===== src/rtl/urna_pkg.sv =====
// Shared types and constants for the vote entry block: FSM states, candidate
// codes, candidate BCD values and the seven-segment digit table.
package urna_pkg;

   typedef enum logic [1:0] {ST_IDLE, ST_ENTRY, ST_OFFER, ST_RELEASE} vote_state_e;

   localparam logic [2:0] CAND_12   = 3'd0;
   localparam logic [2:0] CAND_13   = 3'd1;
   localparam logic [2:0] CAND_17   = 3'd2;
   localparam logic [2:0] CAND_51   = 3'd3;
   localparam logic [2:0] CAND_NULL = 3'd4;

   localparam logic [7:0] BCD_12 = 8'h12;
   localparam logic [7:0] BCD_13 = 8'h13;
   localparam logic [7:0] BCD_17 = 8'h17;
   localparam logic [7:0] BCD_51 = 8'h51;

   // Active-low segments, bit order g..a, entry N drives digit N.
   localparam logic [9:0][6:0] SEG_TABLE = {
      7'b0010000, 7'b0000000, 7'b1111000, 7'b0000010, 7'b0010010,
      7'b0011001, 7'b0110000, 7'b0100100, 7'b1111001, 7'b1000000
   };
   localparam logic [6:0] SEG_OFF = 7'b1111111;

   function automatic logic [6:0] seg7(input logic [3:0] bcd);
      return (bcd <= 4'd9) ? SEG_TABLE[bcd] : SEG_OFF;
   endfunction

   function automatic logic [2:0] cand_of(input logic [3:0] tens, input logic [3:0] units);
      case ({tens, units})
         BCD_12:  return CAND_12;
         BCD_13:  return CAND_13;
         BCD_17:  return CAND_17;
         BCD_51:  return CAND_51;
         default: return CAND_NULL;
      endcase
   endfunction

   function automatic logic [3:0] bcd_inc(input logic [3:0] d);
      return (d >= 4'd9) ? 4'd0 : d + 4'd1;
   endfunction

endpackage


===== src/rtl/key_debounce.sv =====
// Push-button conditioner: two-flop synchronizer, stable-count debouncer and a
// one-cycle press pulse on the debounced high-to-low edge.
module key_debounce #(
   parameter int unsigned DEBOUNCE_CYCLES = 1000000
) (
   input  logic clock,
   input  logic reset,
   input  logic key,
   output logic level,
   output logic press
);

   localparam int unsigned CW = (DEBOUNCE_CYCLES > 1) ? $clog2(DEBOUNCE_CYCLES) : 1;
   localparam logic [CW-1:0] LAST = CW'(DEBOUNCE_CYCLES - 1);

   logic [1:0]    sync;
   logic [CW-1:0] cnt;

   always_ff @(posedge clock or negedge reset) begin
      if (!reset) begin
         sync  <= 2'b11;
         level <= 1'b1;
         cnt   <= '0;
         press <= 1'b0;
      end else begin
         sync  <= {sync[0], key};
         press <= 1'b0;
         // Any sample matching the accepted level restarts the stability run.
         if (sync[1] == level) begin
            cnt <= '0;
         end else if (cnt == LAST) begin
            level <= sync[1];
            cnt   <= '0;
            press <= ~sync[1];
         end else begin
            cnt <= cnt + 1'b1;
         end
      end
   end

endmodule


===== src/rtl/vote_entry.sv =====
// Two-digit candidate entry with confirm/offer handshake to a downstream tally.
// Optional inactivity auto-clear of ENTRY is enabled by VOTE_ENTRY_TIMEOUT_EN.
module vote_entry
   import urna_pkg::*;
#(
   parameter int unsigned DEBOUNCE_CYCLES = 1000000,
   parameter int unsigned TIMEOUT_CYCLES  = 500000000
) (
   input  logic       clock,
   input  logic       reset,
   input  logic       key0,
   input  logic       key1,
   input  logic       key2,
   input  logic       chave,
   input  logic       vote_ready,
   output logic       vote_valid,
   output logic [2:0] cand_id,
   output logic [3:0] bcd1,
   output logic [3:0] bcd2,
   output logic [6:0] hex1,
   output logic [6:0] hex2,
   output logic       busy
);

   localparam int NUM_KEYS = 3;

   logic [NUM_KEYS-1:0] raw;
   logic [NUM_KEYS-1:0] lvl;
   logic [NUM_KEYS-1:0] press;
   logic                unused_lvl;
   vote_state_e         state;

   assign raw        = {key2, key1, key0};
   assign unused_lvl = ^lvl[NUM_KEYS-1:1];

   for (genvar gi = 0; gi < NUM_KEYS; gi++) begin : g_key
      key_debounce #(.DEBOUNCE_CYCLES(DEBOUNCE_CYCLES)) u_key (
         .clock (clock),
         .reset (reset),
         .key   (raw[gi]),
         .level (lvl[gi]),
         .press (press[gi])
      );
   end

`ifdef VOTE_ENTRY_TIMEOUT_EN
   localparam int unsigned TW = (TIMEOUT_CYCLES > 1) ? $clog2(TIMEOUT_CYCLES) : 1;
   localparam logic [TW-1:0] TMR_LAST = TW'(TIMEOUT_CYCLES - 1);
   logic [TW-1:0] tmr;
`endif

   always_ff @(posedge clock or negedge reset) begin
      if (!reset) begin
         state      <= ST_IDLE;
         bcd1       <= 4'd0;
         bcd2       <= 4'd0;
         cand_id    <= CAND_NULL;
         vote_valid <= 1'b0;
         busy       <= 1'b0;
`ifdef VOTE_ENTRY_TIMEOUT_EN
         tmr        <= '0;
`endif
      end else begin
         case (state)
            ST_IDLE, ST_ENTRY: begin
`ifdef VOTE_ENTRY_TIMEOUT_EN
               if (|press) begin
                  tmr <= '0;
               end else if (state == ST_ENTRY) begin
                  if (tmr == TMR_LAST) begin
                     bcd1  <= 4'd0;
                     bcd2  <= 4'd0;
                     state <= ST_IDLE;
                     tmr   <= '0;
                  end else begin
                     tmr <= tmr + 1'b1;
                  end
               end
`endif
               // A live confirm swallows any digit press of the same cycle.
               if (!chave && state == ST_ENTRY && press[0]) begin
                  cand_id    <= cand_of(bcd1, bcd2);
                  vote_valid <= 1'b1;
                  busy       <= 1'b1;
                  state      <= ST_OFFER;
               end else if (!chave && (press[1] || press[2])) begin
                  if (press[1]) bcd1 <= bcd_inc(bcd1);
                  if (press[2]) bcd2 <= bcd_inc(bcd2);
                  state <= ST_ENTRY;
               end
            end
            ST_OFFER: begin
               if (vote_ready) begin
                  vote_valid <= 1'b0;
                  bcd1       <= 4'd0;
                  bcd2       <= 4'd0;
                  if (lvl[0]) begin
                     busy  <= 1'b0;
                     state <= ST_IDLE;
                  end else begin
                     state <= ST_RELEASE;
                  end
               end
            end
            ST_RELEASE: begin
               if (lvl[0]) begin
                  busy  <= 1'b0;
                  state <= ST_IDLE;
               end
            end
            default: state <= ST_IDLE;
         endcase
      end
   end

   assign hex1 = seg7(bcd1);
   assign hex2 = seg7(bcd2);

endmodule


===== config.mk =====
export PLATFORM = ihp-sg13g2
export DESIGN_NAME = vote_entry
export DESIGN_NICKNAME = d
export VERILOG_FILES = /design/src/rtl/urna_pkg.sv /design/src/rtl/key_debounce.sv /design/src/rtl/vote_entry.sv
export SDC_FILE = /design/constraint.sdc
export NUM_CORES = 1
export LEC_CHECK = 0
export BUFFER_PORTS_ARGS = -buffer_cell sg13g2_buf_2
export CORE_UTILIZATION = 40
export CTS_CLUSTER_DIAMETER = 200
export DETAILED_ROUTE_END_ITERATION = 8
export SETUP_SLACK_MARGIN = 0.02
export SLEW_MARGIN = 30
export SYNTH_ARGS = -nofsm -noshare
export SYNTH_HDL_FRONTEND = slang
export SYNTH_SLANG_ARGS = --single-unit

===== constraint.sdc =====
create_clock -name clock -period 1.6 [get_ports clock]
set_input_delay 0 -clock clock [delete_from_list [all_inputs] [get_ports clock]]
set_output_delay 0 -clock clock [all_outputs]
set_load 0.05 [all_outputs]

==> run metrics, run 1 <==
run status finished, violations left; violated checks fanout limit; Largest delay share family, worst path simple AND/OR/NAND/NOR gates; maxcap violations 0; total core area a little under 20,000 sq um; Post-synth top flop dfrbpq_1; largest net degree at the start of global routing 17; port bufs 33; GRT overflow 0; worst-path fanout max 7; GRT Overall Usage 0.0558; crit end category flip-flop; RePlAce Congestion 0.445; worst path cell trace nand4_1 -> nor2_1 -> nand4_1 -> nand2b_1 -> nor2_1; fill count 1,164; clk slew on worst S/H paths ~0.030 ns; fin util 0.471; min Tclk post-route ~1.4 ns; CTS tree done; worst vdd ir 6100 uV; Crit Reg-Reg Endpoint g_key[1].u_key.cnt[17]; post-synthesis area per instance roughly 17 sq um; Tot Pwr ~0.0054 W; slew of the pin with the lowest slew margin approximately 0.39 ns; Setup Viol. Count Final 0; Crit Reg-Reg Startpoint g_key[1].u_key.cnt[0]; Max Clock Skew 0.00609 ns; Worst Path Required approximately 1.8 ns; CP Buf/Inv Count 0; synth unique cells 30; Syn Inst Count 486; Pwr Density 574 nW/um^2; register area share after synthesis 0.526; Max clock buf depth 2; TritonCTS Sinks 87; Synth Cell Area ~8000 sq um; nets@finish 559; Tightest Hold Check Type in2reg; CP peak stage delay 0.28 ns; ANT nets after route 0; Cells on Worst Hold Path 3; Hold Crit Start key0; WL/cell 21.9 microns; Synth Register Bits 87; IO Count 34; Tap Cells 0; H-tree lvl count 4; Num CTS Buffers 17; Yosys warning total 1; Initial DRC Count 228; Hold Slack 0.172 ns; Final Non-Filler Cells 559; 1st-pass router iterations 4; Synth-to-Final Area Change 15.2%; leakage about 700 nW; max-fanout violation count 1; endpoints failing hold 0; fmax 740 MHz; dpl cells 527; commonest non-fill, non-tap cell in the layout dfrbpq_1; setup TNS 0 ns; share of layout cells above drive strength 1 0.102; Die ar. 31,400 sq um; die height 177 microns; Remaining DRCs 0; R2R setup slack 0.25 ns; global-route wire length before repair 20,400 microns; period utilization 0.844; syn_nets 493; unrepaired setup endpoints after global routing false; initial cell density of the core 0.409; ant diodes 0; Final Max Slew Viols 0; num rows 37; routed vias/inst 6.09; Reg2Reg Depth 5; via count 3,405; Worst path slowest cell nand4_1; worst min-delay path endpoint g_key[0].u_key.sync[0]; CP arrival approximately 1.5 ns; Post-DP HPWL 9350 microns; critical path class reg2reg; vias in the first global route 3,462; DRT Wirelength 12,200 microns; Die W 177 microns; Slew Limit Headroom 0.846; most frequent cells in the layout 87 x dfrbpq_1, 86 x nor2_1, 36 x inv_1, 36 x buf_1, 34 x buf_2; clk root buf buf_8; Worst setup SP type flip-flop; worst skew pair latency 0.29 ns; initial antenna violation count 0
-- synth_stat cells (2+ instances only) --
cell type,instances,area (sq um)
a21o_1,5,63.5
a21oi_1,6,54.4
a22oi_1,5,54.2
and2_1,6,54.4
and3_1,4,50.8
buf_1,17,123
buf_2,11,99.8
dfrbpq_1,87,4260
inv_1,27,147
mux2_1,5,90.7
nand2_1,33,240
nand2b_1,11,99.8
nand3_1,24,218
nand3b_1,2,25.4
nand4_1,21,229
nor2_1,86,624
nor2_2,3,32.7
nor2b_1,8,72.6
nor3_1,9,81.6
nor4_1,15,163
nor4_2,2,43.5
o21ai_1,24,218
or2_1,7,63.5
or3_1,2,25.4
or4_1,3,43.5
xnor2_1,32,464
xor2_1,28,406
-- per-stage QoR --
stage          worst slack (ns)  area [sq um]
4_1_cts                   0.257          9320
3_3_place_gp              0.344          8430
3_5_place_dp              0.286          8430
6_report                  0.249          9320
5_1_grt                   0.137          9320
2_1_floorplan             0.484          8100
-- flip-flops by register name (all words and copies together) (netlist names) --
register / cells
g_key.u_key.sync: 6
bcd2: 4
state: 2
busy: 1
g_key.u_key.press: 3
bcd1: 4
g_key.u_key.level: 3
vote_valid: 1
g_key.u_key.cnt: 60
cand_id: 3
-- report_power, final --
| part | internal, W | switching, W |
|---|---|---|
| registers | 0.00298 | 0.0000210 |
| clock network | 0.00151 | 0.000661 |
| logic | 0.0000614 | 0.000119 |
-- worst min-delay path, delay by kind of cell --
family / cells / cell delay, ns
buf+inv: 3 / 0.43
-- layer usage --
metal	track usage	vias up	wire length, microns
Metal5	0	-	0
Metal3	0.0831	45	5280
Metal4	0.000288	0	120
Metal1	-	1821	-
Metal2	0.147	1539	6840
-- worst max path at each step --
stage                          start                     end  slack, ns  depth (start not counted)
6_report       g_key[1].u_key.cnt[0]  g_key[1].u_key.cnt[17]       0.25                          5
4_1_cts        g_key[1].u_key.cnt[0]  g_key[1].u_key.cnt[14]       0.26                          5
2_1_floorplan                bcd2[2]              cand_id[2]       0.48                          6
3_3_place_gp   g_key[1].u_key.cnt[0]  g_key[1].u_key.cnt[18]       0.34                          5
5_1_grt        g_key[1].u_key.cnt[0]  g_key[1].u_key.cnt[16]       0.14                          5
3_5_place_dp   g_key[1].u_key.cnt[1]  g_key[1].u_key.cnt[18]       0.29                          5
-- logic make-up (layout without fill, tap and decap cells) --
group                     after synthesis  in the layout  synth area share
and+or+nand+nor                       238            238             0.259
DFF                                    87             87             0.526
xor gates and xnor gates               60             60             0.108
buffers and inverters                  56            129            0.0475
AOI/OAI and AO/OA                      40             40            0.0482
muxes                                   5              5            0.0112
-- area by class of cell --
cell class | count | area (sq um) | share of cell area
Clock buffer | 17 | 749 | 0.0804
Sequential cell | 87 | 4260 | 0.457
Multi-Input combinational cell | 343 | 3450 | 0.370
Timing Repair Buffer | 76 | 668 | 0.0716
Inverter | 27 | 147 | 0.0158
Clock inverter | 9 | 49.0 | 0.00525
-- timing repair --
item	4_1_cts	5_1_grt
setup buffers	0	0
hold buffers	6	0
resized for setup	0	0
endpoints found under the hold margin	8	0
Power figures use the tool's default switching activity.
==> run 2, diff against run 1 <==
- clock period: 1.6 -> 1.1 ns (I/O delays scaled with it)
==> run 2 against run 1 <==
- the flow finishes with violations (fanout limit, setup timing)
- wire length rose by 14%
- first-iteration DRC count fell by 18%
- utilization rose by 6.8 points
- global-route usage increased by 0.48 points
- hold slack got worse by 0.0036 ns
- register-to-register slack lost 0.26 ns
- critical path depth is 2 higher
- sequential cell count stayed put
- non-clock buffer count increased by 111
- clock skew down 0.0032 ns
- maximum frequency up 22%
- sequential power rose by 45%
- largest cell class unchanged
- largest power group unchanged
==> run metrics, run 2 (synthesis gave the netlist of run 1 again) <==
CTS tree done; CP peak stage delay 0.18 ns; Die W 177 microns; share of layout cells above drive strength 1 0.239; period utilization 1.01; max-fanout violation count 1; IO Count 34; commonest non-fill, non-tap cell in the layout buf_1; Max clock buf depth 2; CP arrival roughly 1.3 ns; Initial DRC Count 186; Max Clock Skew between 0.002 and 0.003 ns; CP Buf/Inv Count 2; Worst Path Required about 1.3 ns; Worst path slowest cell dfrbpq_1; TritonCTS Sinks 87; routed wl Metal3 5700 microns; GRT Overall Usage 0.0606; ant diodes 0; initial antenna violation count 0; Synth-to-Final Area Change 31.8%; global-route wire length before repair ~22,000 microns; worst skew pair latency roughly 0.30 ns; fmax 902 MHz; Post-DP HPWL roughly 9700 microns; largest net degree at the start of global routing 17; Final Non-Filler Cells 670; Tightest Hold Check Type in2reg; critical path class reg2reg; largest register by flop count g_key.u_key.cnt; clk slew on worst S/H paths 0.03 ns; DRT Wirelength 13,900 microns; unrepaired setup endpoints after global routing true; Largest delay share family, worst path simple AND/OR/NAND/NOR gates; setup slack after layout -0.00900 ns; violated checks fanout limit, setup timing; initial cell density of the core 0.409; dpl cells 581; fill count 1,059; crit end category flip-flop; Num CTS Buffers 17; total core area 19,800 sq um; Remaining DRCs 0; slew of the pin with the lowest slew margin 0.276 ns; ANT nets after route 0; Die ar. between 30,000 and 40,000 sq um; dpl ws -0.0270 ns; Pwr Density 738 nW/um^2; worst vdd ir just under 9000 uV; GRT overflow 0; maxcap violations 0; via count about 3,800; clk root buf buf_8; 1st-pass router iterations 4; vias in the first global route between 3,000 and 4,000; worst-path fanout max 6; num rows 37; port bufs 33; leakage 649 nW; endpoints failing hold 0; Regs by FF count g_key.u_key.cnt: 60 flops, g_key.u_key.sync: 6 flops; Metal2 wire length 7880 microns; die height 177 microns; worst path cell trace nand4_1 -> buf_4 -> nor4_2 -> buf_2 -> nand4_1 -> xor2_1 -> nor2_2; setup TNS -0.0105 ns; Worst setup SP type flip-flop; Final Max Slew Viols 0; max reg flops 60; Tap Cells 0; Setup Viol. Count Final 2; min Tclk post-route 1.11 ns; most used cell, CP nand4_1; H-tree lvl count 4; Slew Limit Headroom 0.890; WL/cell a little over 20 microns; RePlAce Congestion ~0.45; most frequent cells in the layout 107 x buf_1, 75 x nor2_1, 64 x dfrbpq_1; nets@finish 670; run status finished, violations left; Metal4 WL 349 microns; routed vias/inst around 5.7
[run 2: tightest hold or removal path, stage by stage]
cell and delay (ns):
dlygate4sd3_1 0.34, buf_2 0.07, inv_1 0.02
[run 2: area by class of cell]
cell class | instances | area, sq um | share of cell area
Clock buffer | 17 | 749 | 0.0702
Sequential cell | 87 | 4300 | 0.403
Clock inverter | 9 | 49.0 | 0.00459
Inverter | 27 | 156 | 0.0146
Multi-Input combinational cell | 343 | 3650 | 0.342
Timing Repair Buffer | 187 | 1760 | 0.165
[run 2: layer usage]
layer / up-vias / global-route usage / part of all wire
Metal5: - / 0 / 0
Metal4: 0 / 0.000288 / 0.025
Metal3: 79 / 0.0916 / 0.41
Metal2: 1690 / 0.158 / 0.57
Metal1: 2045 / - / -
[run 2: per-stage QoR]
step | instance area, sq um | hold slack [ns] | util | power [W]
final | 10700 | 0.169 | 0.539 | 0.00787
after global routing | 10700 | 0.155 | 0.539 | 0.00809
after CTS | 10000 | 0.156 | 0.506 | 0.00791
after detailed placement | 8860 | 0.112 | 0.447 | 0.00466
after global placement | 8860 | 0.110 | 0.447 | 0.00466
after floorplan | 8100 | 0.0508 | - | 0.00454
[run 2: repair_timing]
action,4_1_cts,5_1_grt
setup buffers,16,41
hold buffers,6,0
setup endpoints to repair,26,57
resized for setup,31,75
hold endpoints to repair,8,0
pin swaps,11,51
cloned,0,0
[run 2: worst paths after layout]
| kind | start | end | slack [ns] | depth (start not counted) |
|---|---|---|---|---|
| worst max-delay path | g_key[1].u_key.cnt[3] | g_key[1].u_key.cnt[18] | -0.009 | 7 |
| worst min-delay path | key2 | g_key[2].u_key.sync[0] | 0.17 | 3 |
| worst max register to register | g_key[1].u_key.cnt[3] | g_key[1].u_key.cnt[18] | -0.009 | 7 |
| worst min register to register | g_key[2].u_key.sync[0] | g_key[2].u_key.sync[1] | 0.19 | 0 |
| max in group asynchronous | reset | g_key[1].u_key.cnt[2] | 0.39 | 4 |
| min in group asynchronous | reset | g_key[2].u_key.cnt[2] | 0.32 | 2 |
[run 2: report_power, final]
| group | internal, W | total (W) | switching [W] |
|---|---|---|---|
| clock | 0.00220 | 0.00319 | 0.000989 |
| sequential | 0.00433 | 0.00435 | 0.0000196 |
| combinational | 0.000130 | 0.000327 | 0.000197 |
| total | 0.00666 | 0.00787 | 0.00121 |
==> run 3, diff against run 2 <==
- CTS_BUF_LIST: unset -> sg13g2_buf_4
==> run 3 against run 2 <==
- the flow still finishes with violations (fanout limit, setup timing)
- global-route usage decreased by 0.14 points
- sequential cell count unchanged
- critical endpoint is now g_key[2].u_key.cnt[14]
- critical path type unchanged
- final cell count decreased by 0.90%
- clock-buffer cell count unchanged
- combinational power increased by 1%
- non-clock buffer count decreased by 6
==> run metrics, run 3 (synthesis gave the netlist of run 1 again) <==
run status finished, violations left; violated checks fanout limit, setup timing; clk slew on worst S/H paths approximately 0.050 ns; Tightest Hold Check Type in2reg; IO Count 34; worst-path fanout max 6; Tap Cells 0; share of layout cells above drive strength 1 0.236; maxcap violations 0; Worst setup SP type flip-flop; unrepaired setup endpoints after global routing true; H-tree lvl count 4; Cells on Worst Hold Path 3; Tot Pwr 0.00594 W; worst vdd ir 7550 uV; largest net degree at the start of global routing 17; WL/cell 20.7 microns; Crit Reg-Reg Startpoint g_key[2].u_key.cnt[2]; Max clock buf depth 2; Max Clock Skew 0.00528 ns; ANT nets after route 0; port bufs 33; routed vias/inst 5.72; setup slack after layout -0.00920 ns; Crit Reg-Reg Endpoint g_key[2].u_key.cnt[14]; Hold Crit Start key2; total core area about 20,000 sq um; largest register by flop count g_key.u_key.cnt; Synth-to-Final Area Change 25.5%; Pwr Density roughly 580 nW/um^2; Worst Path Required 1.27 ns; Gate power share 0.056; Remaining DRCs 0; Slew Limit Headroom 0.894; R2R setup slack -0.009 ns; ant diodes 0; Initial DRC Count 231; die height 177 microns; fmax 902 MHz; via count about 3,800; initial cell density of the core 0.409; min Tclk post-route 1.11 ns; GRT overflow 0; worst skew pair latency 0.29 ns; Clock Power Share 0.214; 1st-pass router iterations 4; period utilization 1.01; max reg flops 60; Die W 177 microns; dpl ws -0.0270 ns; critical path class reg2reg; Regs by FF count g_key.u_key.cnt: 60 flops, g_key.u_key.sync: 6 flops; TritonCTS Sinks 87; NetSw 0.000898 W; endpoints failing hold 0; Num CTS Buffers 17; CP arrival roughly 1.3 ns; Flop pwr share 0.730; global-route wire length before repair between 20,000 and 25,000 microns; crit end category flip-flop; clk root buf buf_4; CTS tree done; slew of the pin with the lowest slew margin 0.267 ns; Reg2Reg Depth 7; vias in the first global route 3,776; RePlAce Congestion 0.452; Die ar. about 31,000 sq um; num rows 37; switching power share of the total 0.151; GRT Overall Usage 0.0592; max-fanout violation count 1; commonest non-fill, non-tap cell in the layout buf_1; leakage 662 nW; Setup Viol. Count Final 2; most frequent cells in the layout 102 x buf_1, 77 x nor2_1, 64 x dfrbpq_1; DRT Wirelength 13,800 microns; Post-DP HPWL 9700 microns; worst min-delay path endpoint g_key[2].u_key.sync[0]; internal power 0.00504 W; setup TNS -0.0160 ns; initial antenna violation count 0; nets@finish 664; Final Max Slew Viols 0
[run 3: changes by cell type in the layout (fill, tap and decap cells not counted), moves of 2 or more]
cell,before,now
buf_2,54,49
buf_1,107,102
nor2_1,75,77
buf_16,16,0
buf_4,8,25
nor2_2,14,12
buf_8,13,16
[run 3: layout make-up]
type	count	area (sq um)
multi-input cells	343	3630
fillers	1104	9640
inverters	27	156
clock inverters	9	49.0
repair buffers	181	1780
flip-flops and latches	87	4300
clock buffers	17	247
[run 3: per-layer routing]
layer	global-route usage	vias to the layer above	routed length, microns	share of wire
Metal5	0	-	0	0
Metal2	0.152	1691	7620	0.55
Metal1	-	2034	-	-
Metal4	0	0	458	0.033
Metal3	0.0915	75	5680	0.41
[run 3: per-stage QoR]
step	utilization	hold slack (ns)	area (sq um)	cells
after floorplan	-	0.0508	8100	486
after global placement	0.447	0.110	8860	581
after detailed placement	0.447	0.112	8860	581
after CTS	0.482	0.148	9540	629
after global routing	0.513	0.132	10200	664
final	0.513	0.169	10200	664
[run 3: worst max-delay path, stage by stage, from the launching register on]
cell and delay (ns):
dfrbpq_1 0.19, nand4_1 0.12, buf_4 0.11, buf_8 0.08
nor2_2 0.10, nand4_1 0.18, xnor2_1 0.14, nor2_1 0.06
[run 3: worst max path at each step]
stage,to,startpoint,slack [ns],cells past startpoint
6_report,g_key[2].u_key.cnt[14],g_key[2].u_key.cnt[2],-0.009,7
5_1_grt,g_key[1].u_key.cnt[13],g_key[1].u_key.cnt[0],-0.14,7
4_1_cts,g_key[2].u_key.cnt[14],g_key[2].u_key.cnt[3],0.006,7
3_5_place_dp,g_key[1].u_key.cnt[18],g_key[1].u_key.cnt[4],-0.03,5
3_3_place_gp,g_key[1].u_key.cnt[18],g_key[1].u_key.cnt[3],-0.00006,6
2_1_floorplan,cand_id[2],bcd2[1],0.01,6
[run 3: power by group through the flow]
stage | sequential, W | clock [W] | combinational [W]
floorplan | 0.00441 | 0 | 0.000129
detailed placement | 0.00439 | 0 | 0.000275
global route | 0.00433 | 0.00145 | 0.000362
global placement | 0.00439 | 0 | 0.000269
CTS | 0.00433 | 0.00133 | 0.000304
finish | 0.00434 | 0.00127 | 0.000331
[run 3: repair_timing]
item / in CTS / in global routing
endpoints found under the setup margin: 25 / 55
hold buffers: 6 / 0
endpoints found under the hold margin: 9 / 0
setup buffers: 16 / 36
gates resized for setup: 31 / 80
pin swaps: 11 / 52
